[src/rtl/rob_cpl_arb_pkg.sv]
// Shared types and constants for the ROB completion-port arbiter.
// Build option ROB_CPL_ARB_BYPASS_EN is consumed by rob_cpl_arb.sv.
package rob_cpl_arb_pkg;

   localparam int NUM_COMPLETES     = 2;
   localparam int RB_CPL_ARB_QDEPTH = 2;
   localparam int ROBID_W           = 7;
   localparam int CPL_ARB_IDX_W     = 4;

   typedef struct packed {
      logic               valid;
      logic [ROBID_W-1:0] robid;
      logic               exc;
      logic [3:0]         exc_code;
   } t_rob_complete_pkt;

   typedef struct packed {
      logic               valid;
      logic [ROBID_W-1:0] robid;
   } t_nuke_pkt;

   typedef struct packed {
      logic                     valid;
      logic [CPL_ARB_IDX_W-1:0] idx;
   } t_rob_cpl_arb_gnt;

endpackage

[src/rtl/rob_cpl_queue.sv]
// Per-source completion FIFO of DEPTH packets; pointers wrap modulo DEPTH so
// non-power-of-2 depths work. Flush empties the queue at the next edge.
module rob_cpl_queue
   import rob_cpl_arb_pkg::*;
#(
   parameter int DEPTH = RB_CPL_ARB_QDEPTH
)
(
   input  logic              clk,
   input  logic              reset,
   input  logic              push,
   input  t_rob_complete_pkt push_pkt,
   input  logic              pop,
   input  logic              flush,
   output t_rob_complete_pkt head_pkt,
   output logic              empty,
   output logic              full
);

   localparam int PTR_W = (DEPTH > 1) ? $clog2(DEPTH) : 1;
   localparam int CNT_W = $clog2(DEPTH + 1);

   t_rob_complete_pkt r_mem [DEPTH];
   logic [PTR_W-1:0]  r_wr_ptr;
   logic [PTR_W-1:0]  r_rd_ptr;
   logic [CNT_W-1:0]  r_cnt;

   function automatic logic [PTR_W-1:0] ptr_inc(input logic [PTR_W-1:0] ptr);
      return (ptr == PTR_W'(DEPTH - 1)) ? '0 : ptr + 1'b1;
   endfunction

   always_ff @(posedge clk or posedge reset) begin
      if (reset) begin
         r_wr_ptr <= '0;
         r_rd_ptr <= '0;
         r_cnt    <= '0;
      end else if (flush) begin
         r_wr_ptr <= '0;
         r_rd_ptr <= '0;
         r_cnt    <= '0;
      end else begin
         if (push) r_wr_ptr <= ptr_inc(r_wr_ptr);
         if (pop)  r_rd_ptr <= ptr_inc(r_rd_ptr);
         case ({push, pop})
            2'b10:   r_cnt <= r_cnt + 1'b1;
            2'b01:   r_cnt <= r_cnt - 1'b1;
            default: r_cnt <= r_cnt;
         endcase
      end
   end

   // Storage needs no reset; only the pointers and count qualify its contents.
   always_ff @(posedge clk) begin
      if (push && !flush) r_mem[r_wr_ptr] <= push_pkt;
   end

   assign head_pkt = r_mem[r_rd_ptr];
   assign empty    = (r_cnt == '0);
   assign full     = (r_cnt == CNT_W'(DEPTH));

   a_no_pop_empty:  assert property (@(posedge clk) disable iff (reset) !(pop && empty));
   a_no_push_full:  assert property (@(posedge clk) disable iff (reset) !(push && full));

endmodule

[src/rtl/rob_cpl_arb.sv]
// Completion-port arbiter: per-source queues, round-robin multi-grant onto
// NUM_PORTS registered ROB completion ports, flushed by nuke. Optional
// same-cycle bypass of empty queues with `define ROB_CPL_ARB_BYPASS_EN.
module rob_cpl_arb
   import rob_cpl_arb_pkg::*;
#(
   parameter int NUM_REQ   = 4,
   parameter int NUM_PORTS = NUM_COMPLETES,
   parameter int QDEPTH    = RB_CPL_ARB_QDEPTH
)
(
   input  logic              clk,
   input  logic              reset,
   input  t_rob_complete_pkt req_pkt_rb0 [NUM_REQ],
   output logic [NUM_REQ-1:0] req_ready_rb0,
   input  t_nuke_pkt         nuke_rb1,
   output t_rob_complete_pkt cpl_pkt_rb1 [NUM_PORTS]
);

   localparam int RR_W = (NUM_REQ > 1) ? $clog2(NUM_REQ) : 1;

   logic [NUM_REQ-1:0] w_empty;
   logic [NUM_REQ-1:0] w_full;
   logic [NUM_REQ-1:0] w_accept;
   logic [NUM_REQ-1:0] w_push;
   logic [NUM_REQ-1:0] w_pop;
   logic [NUM_REQ-1:0] w_cand;
   logic [NUM_REQ-1:0] w_won;
   t_rob_complete_pkt  w_head     [NUM_REQ];
   t_rob_complete_pkt  w_cand_pkt [NUM_REQ];
   t_rob_cpl_arb_gnt   w_gnt      [NUM_PORTS];
   t_rob_complete_pkt  w_cpl_next [NUM_PORTS];
   logic [RR_W-1:0]    w_last;
   logic [RR_W-1:0]    w_rr_next;
   logic               w_unused;

   logic [RR_W-1:0]    r_rr_ptr;
   t_rob_complete_pkt  r_cpl_pkt [NUM_PORTS];

   assign w_unused = ^nuke_rb1.robid;

   genvar gi;
   generate
      for (gi = 0; gi < NUM_REQ; gi++) begin : g_src
         assign req_ready_rb0[gi] = ~reset & ~w_full[gi];
         assign w_accept[gi]      = req_pkt_rb0[gi].valid & req_ready_rb0[gi] & ~nuke_rb1.valid;

`ifdef ROB_CPL_ARB_BYPASS_EN
         // An empty queue offers the incoming packet directly; it is only
         // written to the queue if it loses arbitration.
         assign w_cand[gi]     = ~w_empty[gi] | req_pkt_rb0[gi].valid;
         assign w_cand_pkt[gi] = w_empty[gi] ? req_pkt_rb0[gi] : w_head[gi];
         assign w_push[gi]     = w_accept[gi] & ~(w_empty[gi] & w_won[gi]);
         assign w_pop[gi]      = w_won[gi] & ~w_empty[gi] & ~nuke_rb1.valid;
`else
         assign w_cand[gi]     = ~w_empty[gi];
         assign w_cand_pkt[gi] = w_head[gi];
         assign w_push[gi]     = w_accept[gi];
         assign w_pop[gi]      = w_won[gi] & ~nuke_rb1.valid;
`endif

         rob_cpl_queue #(
            .DEPTH (QDEPTH)
         ) u_queue (
            .clk      (clk),
            .reset    (reset),
            .push     (w_push[gi]),
            .push_pkt (req_pkt_rb0[gi]),
            .pop      (w_pop[gi]),
            .flush    (nuke_rb1.valid),
            .head_pkt (w_head[gi]),
            .empty    (w_empty[gi]),
            .full     (w_full[gi])
         );

         a_vassert_ready: assert property (@(posedge clk) disable iff (reset)
            !(req_pkt_rb0[gi].valid && !req_ready_rb0[gi]));
      end
   endgenerate

   // Find-first from rr_ptr, repeated once per port, skipping sources already won.
   always_comb begin
      logic [RR_W-1:0] v_idx;
      v_idx  = '0;
      w_won  = '0;
      w_last = r_rr_ptr;
      for (int p = 0; p < NUM_PORTS; p++) begin
         w_gnt[p] = '0;
         for (int k = 0; k < NUM_REQ; k++) begin
            v_idx = RR_W'((int'(r_rr_ptr) + k) % NUM_REQ);
            if (!w_gnt[p].valid && w_cand[v_idx] && !w_won[v_idx]) begin
               w_gnt[p].valid = 1'b1;
               w_gnt[p].idx   = CPL_ARB_IDX_W'(v_idx);
               w_won[v_idx]   = 1'b1;
               w_last         = v_idx;
            end
         end
      end
   end

   assign w_rr_next = (w_last == RR_W'(NUM_REQ - 1)) ? '0 : w_last + 1'b1;

   always_comb begin
      for (int p = 0; p < NUM_PORTS; p++) begin
         w_cpl_next[p] = '0;
         if (w_gnt[p].valid && !nuke_rb1.valid) begin
            w_cpl_next[p]       = w_cand_pkt[RR_W'(w_gnt[p].idx)];
            w_cpl_next[p].valid = 1'b1;
         end
      end
   end

   always_ff @(posedge clk or posedge reset) begin
      if (reset) begin
         r_rr_ptr <= '0;
         for (int p = 0; p < NUM_PORTS; p++) r_cpl_pkt[p] <= '0;
      end else begin
         if (w_gnt[0].valid && !nuke_rb1.valid) r_rr_ptr <= w_rr_next;
         for (int p = 0; p < NUM_PORTS; p++) r_cpl_pkt[p] <= w_cpl_next[p];
      end
   end

   assign cpl_pkt_rb1 = r_cpl_pkt;

endmodule
[config.mk]
export PLATFORM = asap7
export DESIGN_NAME = rob_cpl_arb
export DESIGN_NICKNAME = d
export VERILOG_FILES = /design/src/rtl/rob_cpl_arb_pkg.sv /design/src/rtl/rob_cpl_queue.sv /design/src/rtl/rob_cpl_arb.sv
export SDC_FILE = /design/constraint.sdc
export NUM_CORES = 1
export LEC_CHECK = 0
export BUFFER_PORTS_ARGS = -buffer_cell BUFx2_ASAP7_75t_R
export CAP_MARGIN = 0
export CORE_ASPECT_RATIO = 0.75
export CORE_MARGIN = 0.75
export CORE_UTILIZATION = 60
export CORNER = BC
export DETAILED_ROUTE_END_ITERATION = 10
export PLACE_DENSITY_LB_ADDON = 0.2
export SYNTH_ARGS = -nofsm -noshare
export SYNTH_HDL_FRONTEND = slang
export SYNTH_SLANG_ARGS = --single-unit
[constraint.sdc]
# times in ps, capacitances in fF
create_clock -name clk -period 320 [get_ports clk]
set_input_delay 16 -clock clk [delete_from_list [all_inputs] [get_ports clk]]
set_output_delay 16 -clock clk [all_outputs]
set_load 2 [all_outputs]
==> results.cfg, run 1 <==
[logic_synthesis]
synth_most_common_cell = OA21x2
yosys_most_used_dff = DFFHQNx1
synth_top_area_share = 0.236
syn_area_um2 = 119
yosysUniqueCellTypes = 41
yosysWarnings = 1
syn_area_per_cell_um2 = 0.127
synth_seq_cells = 140
synth_top_area_cell = DFFHQNx1
synth.area.top_cells = DFFHQNx1, DFFASRHQNx1, OA21x2, NAND2x1, AO21x1
syn_inst = 935
yosysSeqAreaShare = 0.377
synth_commonest_cells = OA21x2, NAND2x1, AO21x1
synth_async_sr_flop_share = 0.314

[pwr]
pwr-share-clk = 0.150
combPwrFrac = 0.599
swShare = 0.394
pwr_density_cell_nw_per_um2 = 33500
ir_drop_mv = 16.5
leakagePower_uw = 0.0872
intPower_uw = 2980
power_uw = 4910
switching_power_uw = 1940
seqPwrFrac = 0.252

[critical_path]
crit_type = flop to flop
reg2reg_to = cpl_pkt_rb1[8]
crit_chain = AND2x2 -> AO32x1 -> OR5x1 -> AOI211x1 -> NOR2x2 -> BUFx3 -> AO21x1 -> OA221x2
slowest_delay_ps = 64
cp.arrival_ps = 353
r2r_cells = 8
cp-endpoint = cpl_pkt_rb1[8]
rrSetupSlack_ps = 25
cp_slowest_cell = DFFASRHQNx1
required_ps = 377
crit_path_max_fanout = 19
path_depth = 8
crit_start = g_src[3].u_queue.r_cnt[0]
crit_family = compound AO/OA/AOI/OAI gates
r2r-start = g_src[3].u_queue.r_cnt[0]
endpoint_kind = flop
start_kind = flop
cp.buffers_inverters = 1

[timing]
slew_violations = 0
tns_ps = 0
worst_pin_slew_ps = 84.3
timing.fmax_mhz = 3380
min_period_ps = 295
setup_violations = 0
skew_ps = 7.98
period_share = 0.923
relSlewSlack = 0.736
hold_violations = 0
grt_setup_unrepaired = false

[placed_design]
place_congestion = 0.565
portBuffers = 84
dpl.hpwl_um = 1670

[detailed_routing]
vias_per_cell = 7.12
ant_nets = 0
wl_um = 2680
dr.pass1.iters = 4
m3_length_um = 1300
via_count = 9545
drc = 0
drt_iter0_drc = 238
wl_m2_um = 1010
wl_m4_um = 330
routedWlPerCell_um = 2.00

[floorplanning]
start_util = 0.616
core-area_um2 = 192
fp.dieH_um = 13.7
io_pins = 92
die_x_um = 17.7
num_rows = 44
dieArea_um2 = 242

[clocking]
cts_resized = 0
clockRootBuffer = BUFx4
cts_buffer_depth = 2
post_cts.repair.setup_buffers = 0
cts_buffers = 17
cts.clk_slew.worst_paths_ps = 14
cts_sinks = 140
cts_max_level = 4
clk_latency_ps = 65
cts_tree = built

[global_routing]
grt-ovfl-total = 0
grt_max_degree = 40
track_usage = 0.135
grt_pass1_wl_um = 4200
grt_pass1_vias = 8544

[flow_run]
max-cap-violations = 0

[finish]
area_delta_synth_final_pct = 23.8
num_antenna_cells = 0
drive_gt1_frac = 0.474
fin_util = 0.762
fin_nets = 1301

[outcome]
outcome = completed

[hold_path]
worstHoldPathType = input port to flop
-- final cells by class --
type | instances | area (um2)
multi-input cells | 638 | 64.2
fillers | 897 | 45.7
flip-flops and latches | 140 | 44.7
repair buffers | 321 | 24.1
clock buffers | 23 | 4.80
inverters | 77 | 3.37
well taps | 88 | 2.57
tie cells | 44 | 1.92
clock inverters | 9 | 1.08
-- layout by cell type, fill, tap and decap left out, types with 2 or more instances in the layout --
master and count:
BUFx2 289, OA21x2 132, NAND2x1 112, AO21x1 101
DFFHQNx1 96, INVx1 77, NOR2x1 67, AND2x2 56
DFFASRHQNx1 44, TIEHIx1 44, BUFx3 30, AND3x1 28
OR3x1 18, AOI21x1 16, BUFx10 16, XNOR2x2 14
OR2x2 12, OA221x2 12, AO32x1 10, AND4x1 8
AO22x1 7, OAI21x1 7, OA211x2 5, OR4x1 4
AOI211x1 4, AND5x1 4, BUFx6f 4, NAND3x1 3
OR5x1 3, INVx6 3, INVx3 3, AOI221x1 2
AOI22x1 2, XOR2x2 2, AO31x2 2, BUFx24 2
-- registers in the layout, indices dropped and copies added, names as in the netlist --
name	flops
cpl_pkt_rb1	26
g_src.u_queue.r_cnt	8
g_src.u_queue.r_mem	96
g_src.u_queue.r_rd_ptr	4
g_src.u_queue.r_wr_ptr	4
r_rr_ptr	2
-- metal layers --
layer	share of wire	up-vias	track usage
M6	0	0	0
M3	0.48	712	0.269
M5	0.015	0	0.0213
M2	0.38	5087	0.328
M4	0.12	55	0.0384
M1	-	3691	-
M7	0	-	0
-- worst register-to-register path, stage by stage, from the launching register on --
cell and delay [ps]:
DFFASRHQNx1 64, AND2x2 43, AO32x1 39, OR5x1 29
AOI211x1 21, NOR2x2 14, BUFx3 27, AO21x1 27
OA221x2 27
-- kinds of logic after synthesis --
kind of cell / Yosys count / share of synthesized area
adder cells (fa/ha/maj): 1 / 0.00111
XOR/XNOR: 16 / 0.0216
AO/OA/AOI/OAI: 302 / 0.275
flip-flops: 140 / 0.377
other: 1 / 0.000369
buffers and inverters: 156 / 0.0813
AND/OR/NAND/NOR: 319 / 0.244
-- power by group through the flow --
stage                     Combinational [uW]  Clock, uW  Sequential, uW
final                                   2940        736            1240
after global placement                  2750          0            1250
after floorplan                         2570          0            1210
after detailed placement                2770          0            1250
after global routing                    3050        758            1250
after CTS                               2900        737            1230
-- worst min path at each step --
stage,start,to,cells past startpoint
after detailed placement,req_pkt_rb0[14],g_src[2].u_queue.r_mem[0][1],2
final,req_pkt_rb0[29],g_src[1].u_queue.r_mem[1][3],5
after CTS,req_pkt_rb0[45],g_src[0].u_queue.r_mem[1][6],5
after floorplan,req_pkt_rb0[39],g_src[0].u_queue.r_mem[0][0],1
after global placement,req_pkt_rb0[15],g_src[2].u_queue.r_mem[0][2],2
after global routing,req_pkt_rb0[14],g_src[2].u_queue.r_mem[1][1],5
-- metrics by stage --
stage          cells  setup slack [ps]  cell area (um2)  hold WS (ps)
6_report        1340              24.5              147          1.93
5_1_grt         1340              18.5              147         0.136
4_1_cts         1337              31.3              147        0.0860
3_5_place_dp    1105              34.0              126          32.8
3_3_place_gp    1105              34.7              126          32.6
2_1_floorplan    978              26.9              120          19.6
-- timing repair --
action,CTS,global route
setup endpoints to repair,0,0
hold buffers,200,3
endpoints found under the hold margin,106,3
Note: power is estimated with default switching activity, not from simulation.
==> run 2, diff against run 1 <==
CTS_BUF_LIST = BUFx16f_ASAP7_75t_R   (was default)
GPL_TIMING_DRIVEN = 0   (was default)
SYNTH_HIERARCHICAL = 1   (was default)
SYNTH_MINIMUM_KEEP_SIZE = 0   (was default)
==> results.cfg, run 2 <==
[outcome]
outcome = completed

[timing]
hold_violations = 0
relSlewSlack = 0.434
worst_pin_slew_ps = 181
grt_setup_unrepaired = false
skew_ps = 10.5
setup_violations = 0
timing.fmax_mhz = 3390
min_period_ps = 295
fin_ws_ps = 25.1
period_share = 0.921
tns_ps = 0
slew_violations = 0

[pwr]
intPower_uw = 2850
ir_drop_mv = 17.1
seqPwrFrac = 0.276
pwr-share-clk = 0.192
pwr_density_cell_nw_per_um2 = 32600
leakagePower_uw = 0.0845
swShare = 0.356
combPwrFrac = 0.532
switching_power_uw = 1580

[floorplanning]
io_pins = 92
start_util = 0.610
die_x_um = 17.2
fp.dieH_um = 13.3
num_rows = 43
core-area_um2 = 182
dieArea_um2 = 229

[global_routing]
grt-ovfl-total = 0
grt_pass1_vias = 7695
grt_pass1_wl_um = 3630
grt_max_degree = 29
track_usage = 0.122

[critical_path]
crit_chain = AND2x2 -> BUFx3 -> INVx1 -> OA211x2 -> OR4x1 -> OA211x2 -> BUFx6f -> OR2x2 -> OA211x2 -> AO21x2
cp_common_cell = OA211x2
slowest_delay_ps = 48
crit_type = flop to flop
endpoint_kind = flop
crit_path_max_fanout = 10
start_kind = flop
r2r_cells = 10
cp.arrival_ps = 333
required_ps = 358
cp_slowest_cell = DFFASRHQNx1

[clocking]
cts_sinks = 140
clockRootBuffer = BUFx16f
cts_max_level = 4
cts_tree = built
clk_latency_ps = 52
post_cts.repair.setup_buffers = 0
cts_buffers = 17
cts_resized = 0
cts.clk_slew.worst_paths_ps = 10
cts_buffer_depth = 2

[detailed_routing]
drc = 0
wl_m2_um = 874
ant_nets = 0
via_count = 8229
vias_per_cell = 6.75
dr.pass1.iters = 4
m3_length_um = 1100
wl_um = 2290
drt_iter0_drc = 163
routed.top_layer = M5
wl_m4_um = 275
routedWlPerCell_um = 1.88

[placed_design]
portBuffers = 84
place_congestion = 0.577
dpl.hpwl_um = 1660
pre_cts_ws_ps = 39.8
dp_cells = 1087

[finish]
area_delta_synth_final_pct = 22.1
regMostFlops = g_src.u_queue/r_mem
fin_nets = 1182
layout_commonest_cell = BUFx2
largest_register_ffs = 96
fillers = 914
final-instance-count-excl-fill = 1219
num_antenna_cells = 0
layout_common_cells = BUFx2, INVx1, AO21x1, NOR2x1, DFFHQNx1
drive_gt1_frac = 0.453

[flow_run]
max-cap-violations = 0

[logic_synthesis]
syn_inst = 878
syn_area_per_cell_um2 = 0.127
syn_area_um2 = 111
yosysWarnings = 36

[hold_path]
hold_depth = 4
worstHoldPathType = input port to flop
-- run 2: power groups by stage --
stage	logic (uW)	clock network, uW	registers [uW]
floorplan	2030	0	1220
global placement	2290	0	1230
detailed placement	2300	0	1240
CTS	2340	849	1220
global route	2450	874	1230
finish	2360	849	1220
-- run 2: repair_timing --
action	in CTS	in global routing
hold buffers	99	1
hold endpoints to repair	108	1
endpoints found under the setup margin	0	0
-- run 2: routing by layer --
layer	vias to the layer above	track usage
M7	-	0
M6	0	0
M5	0	0.0245
M4	75	0.0416
M3	523	0.242
M2	4350	0.290
M1	3281	-
-- run 2: final cells by class --
class	count	area, um2	share of cell area
Multi-Input combinational cell	561	54.4	0.400
Sequential cell	140	44.7	0.329
Timing Repair Buffer	184	13.4	0.0987
Buffer	61	7.01	0.0516
Clock buffer	18	5.77	0.0425
Inverter	111	5.02	0.0369
Tap cell	86	2.51	0.0184
Tie cell	44	1.92	0.0142
Clock inverter	14	1.20	0.00880
-- run 2: worst paths after layout --
path / startpoint / endpoint / slack [ps]
setup / recovery: g_src[3].u_queue/r_cnt[0] / cpl_pkt_rb1[5] / 25
hold / removal: req_pkt_rb0[31] / g_src[1].u_queue/r_mem[1][5] / 3
setup reg to reg: g_src[3].u_queue/r_cnt[0] / cpl_pkt_rb1[5] / 25
hold reg to reg: g_src[2].u_queue/r_mem[1][2] / g_src[2].u_queue/r_mem[1][2] / 46
max in group asynchronous: reset / cpl_pkt_rb1[5] / 227
min in group asynchronous: reset / g_src[0].u_queue/r_rd_ptr / 7
-- run 2: critical path, delay by kind of cell (launching register included) --
kind                   cells  cell delay [ps]
AO/OA/AOI/OAI              4              108
AND/OR/NAND/NOR            3               66
buffers and inverters      3               57
flip-flops                 1               48
-- run 2: metrics by stage --
| step | total power, uW | hold slack (ps) | area [um2] | utilization |
|---|---|---|---|---|
| 3_5_place_dp | 3540 | 32.9 | 122 | 0.667 |
| 5_1_grt | 4560 | 1.59 | 136 | 0.745 |
| 2_1_floorplan | 3250 | 11.3 | 113 | - |
| 6_report | 4430 | 3.12 | 136 | 0.745 |
| 3_3_place_gp | 3520 | 32.7 | 122 | 0.667 |
| 4_1_cts | 4410 | 0.0167 | 136 | 0.745 |
==> run 3, diff against run 2 <==
REMOVE_ABC_BUFFERS = 1   (was default)
==> results.cfg, run 3 (synthesis gave the netlist of run 2 again) <==
[clocking]
clockRootBuffer = BUFx16f
cts.clk_slew.worst_paths_ps = 11
cts_tree = built
cts_buffers = 17
cts_buffer_depth = 2
cts_max_level = 4
clk_latency_ps = 50
cts_sinks = 140

[detailed_routing]
drc = 0
m3_length_um = 977
vias_per_cell = 6.74
routedWlPerCell_um = 1.81
wl_m2_um = 873
via_count = 7844
drt_iter0_drc = 173
wl_m4_um = 215
wl_um = 2110
ant_nets = 0
dr.pass1.iters = 3

[critical_path]
cp.buffers_inverters = 1
reg2reg_to = cpl_pkt_rb1[10]
crit_path_max_fanout = 24
slowest_delay_ps = 49
cp_slowest_cell = OA211x2
endpoint_kind = flop
cp_common_cell = OA211x2
required_ps = 360
rrSetupSlack_ps = 3
crit_type = flop to flop
r2r_cells = 8
crit_family = compound AO/OA/AOI/OAI gates
cp.arrival_ps = 356
start_kind = flop
r2r-start = g_src[2].u_queue/r_cnt[0]
crit_chain = AND2x2 -> INVx1 -> OA211x2 -> OR4x1 -> OA211x2 -> OR2x2 -> OA211x2 -> AO21x2

[timing]
tns_ps = 0
worst_pin_slew_ps = 186
min_period_ps = 317
relSlewSlack = 0.419
skew_ps = 7.77
setup_violations = 0
timing.fmax_mhz = 3160
grt_setup_unrepaired = false
period_share = 0.989
fin_ws_ps = 3.49
hold_violations = 0
slew_violations = 0

[finish]
num_antenna_cells = 0
drive_gt1_frac = 0.426
layout_common_cells = BUFx2, INVx1, AO21x1, NOR2x1, DFFHQNx1
area_delta_synth_final_pct = 17.4
fillers = 925
fin_util = 0.716
largest_register_ffs = 96
regMostFlops = g_src.u_queue/r_mem
layout_commonest_cell = BUFx2
fin_nets = 1126

[placed_design]
portBuffers = 84
place_congestion = 0.559
dpl.hpwl_um = 1400
pre_cts_ws_ps = 9.35

[hold_path]
hold_depth = 4
hold_path.startpoint = req_pkt_rb0[29]
worstHoldPathType = input port to flop
min_to = g_src[1].u_queue/r_mem[1][3]

[floorplanning]
dieArea_um2 = 229
die_x_um = 17.2
num_rows = 43
fp.dieH_um = 13.3
io_pins = 92
start_util = 0.610
core-area_um2 = 182

[global_routing]
grt_pass1_vias = 7318
grt-ovfl-total = 0
grt_pass1_wl_um = 3400
track_usage = 0.113
grt_max_degree = 29

[flow_run]
max-cap-violations = 0

[pwr]
leakagePower_uw = 0.0773
ir_drop_mv = 17.1
pwr_density_cell_nw_per_um2 = 33600

[outcome]
outcome = completed
-- run 3: changes by cell type in the layout (fill, tap and decap cells not counted), moves of 2 or more --
cell | before | now
BUFx3 | 9 | 5
BUFx16f | 18 | 20
INVx2 | 5 | 2
BUFx6f | 10 | 1
INVx1 | 107 | 105
INVx3 | 10 | 8
BUFx2 | 217 | 182
BUFx12f | 9 | 0
INVx6 | 0 | 2
-- run 3: final cells by class --
type	instances	area (um2)	area share
Tap cell	86	2.51	0.0192
Inverter	111	5.03	0.0385
Multi-Input combinational cell	561	54.4	0.416
Tie cell	44	1.92	0.0147
Clock inverter	12	1.78	0.0136
Sequential cell	140	44.7	0.342
Timing Repair Buffer	189	14.0	0.107
Clock buffer	20	6.42	0.0491
-- run 3: per-layer routing --
layer	vias up	track usage	share of wire
M1	3169	-	-
M6	0	0	0
M5	0	0.0256	0.019
M3	415	0.218	0.46
M4	61	0.0300	0.10
M2	4199	0.281	0.41
M7	-	0	0
-- run 3: power by group --
| part | switching, uW | total [uW] | internal (uW) |
|---|---|---|---|
| clock network | 345 | 940 | 595 |
| logic | 955 | 2150 | 1200 |
| registers | 254 | 1300 | 1050 |
| total | 1550 | 4390 | 2840 |
-- run 3: worst max path at each step --
stage | cells after the start | slack (ps) | start | end
after detailed placement | 7 | 9 | r_rr_ptr[0] | cpl_pkt_rb1[8]
final | 8 | 3 | g_src[2].u_queue/r_cnt[0] | cpl_pkt_rb1[10]
after global placement | 7 | 8 | r_rr_ptr[0] | cpl_pkt_rb1[10]
after floorplan | 7 | 35 | r_rr_ptr[0] | cpl_pkt_rb1[10]
after CTS | 7 | 4 | r_rr_ptr[0] | cpl_pkt_rb1[9]
after global routing | 8 | 0.08 | g_src[2].u_queue/r_cnt[0] | cpl_pkt_rb1[8]
-- run 3: worst min-delay path: stages --
cell and delay, ps:
BUFx2 11, BUFx2 12, BUFx2 13, AO21x1 14
-- run 3: stage by stage --
| step | instances | instance area (um2) | power (uW) | hold WS [ps] |
|---|---|---|---|---|
| floorplan | 856 | 106 | 3110 | 11.3 |
| global placement | 1026 | 115 | 3380 | 32.5 |
| detailed placement | 1026 | 115 | 3400 | 32.7 |
| CTS | 1156 | 130 | 4360 | 2.64 |
| global route | 1163 | 131 | 4530 | 4.96 |
| finish | 1163 | 131 | 4390 | 4.12 |
-- run 3: what timing repair did --
item                                    CTS  global route
endpoints found under the hold margin   108             0
setup buffers                             0             7
endpoints found under the setup margin    0            12
gates resized for setup                   0             1
hold buffers                             98             0
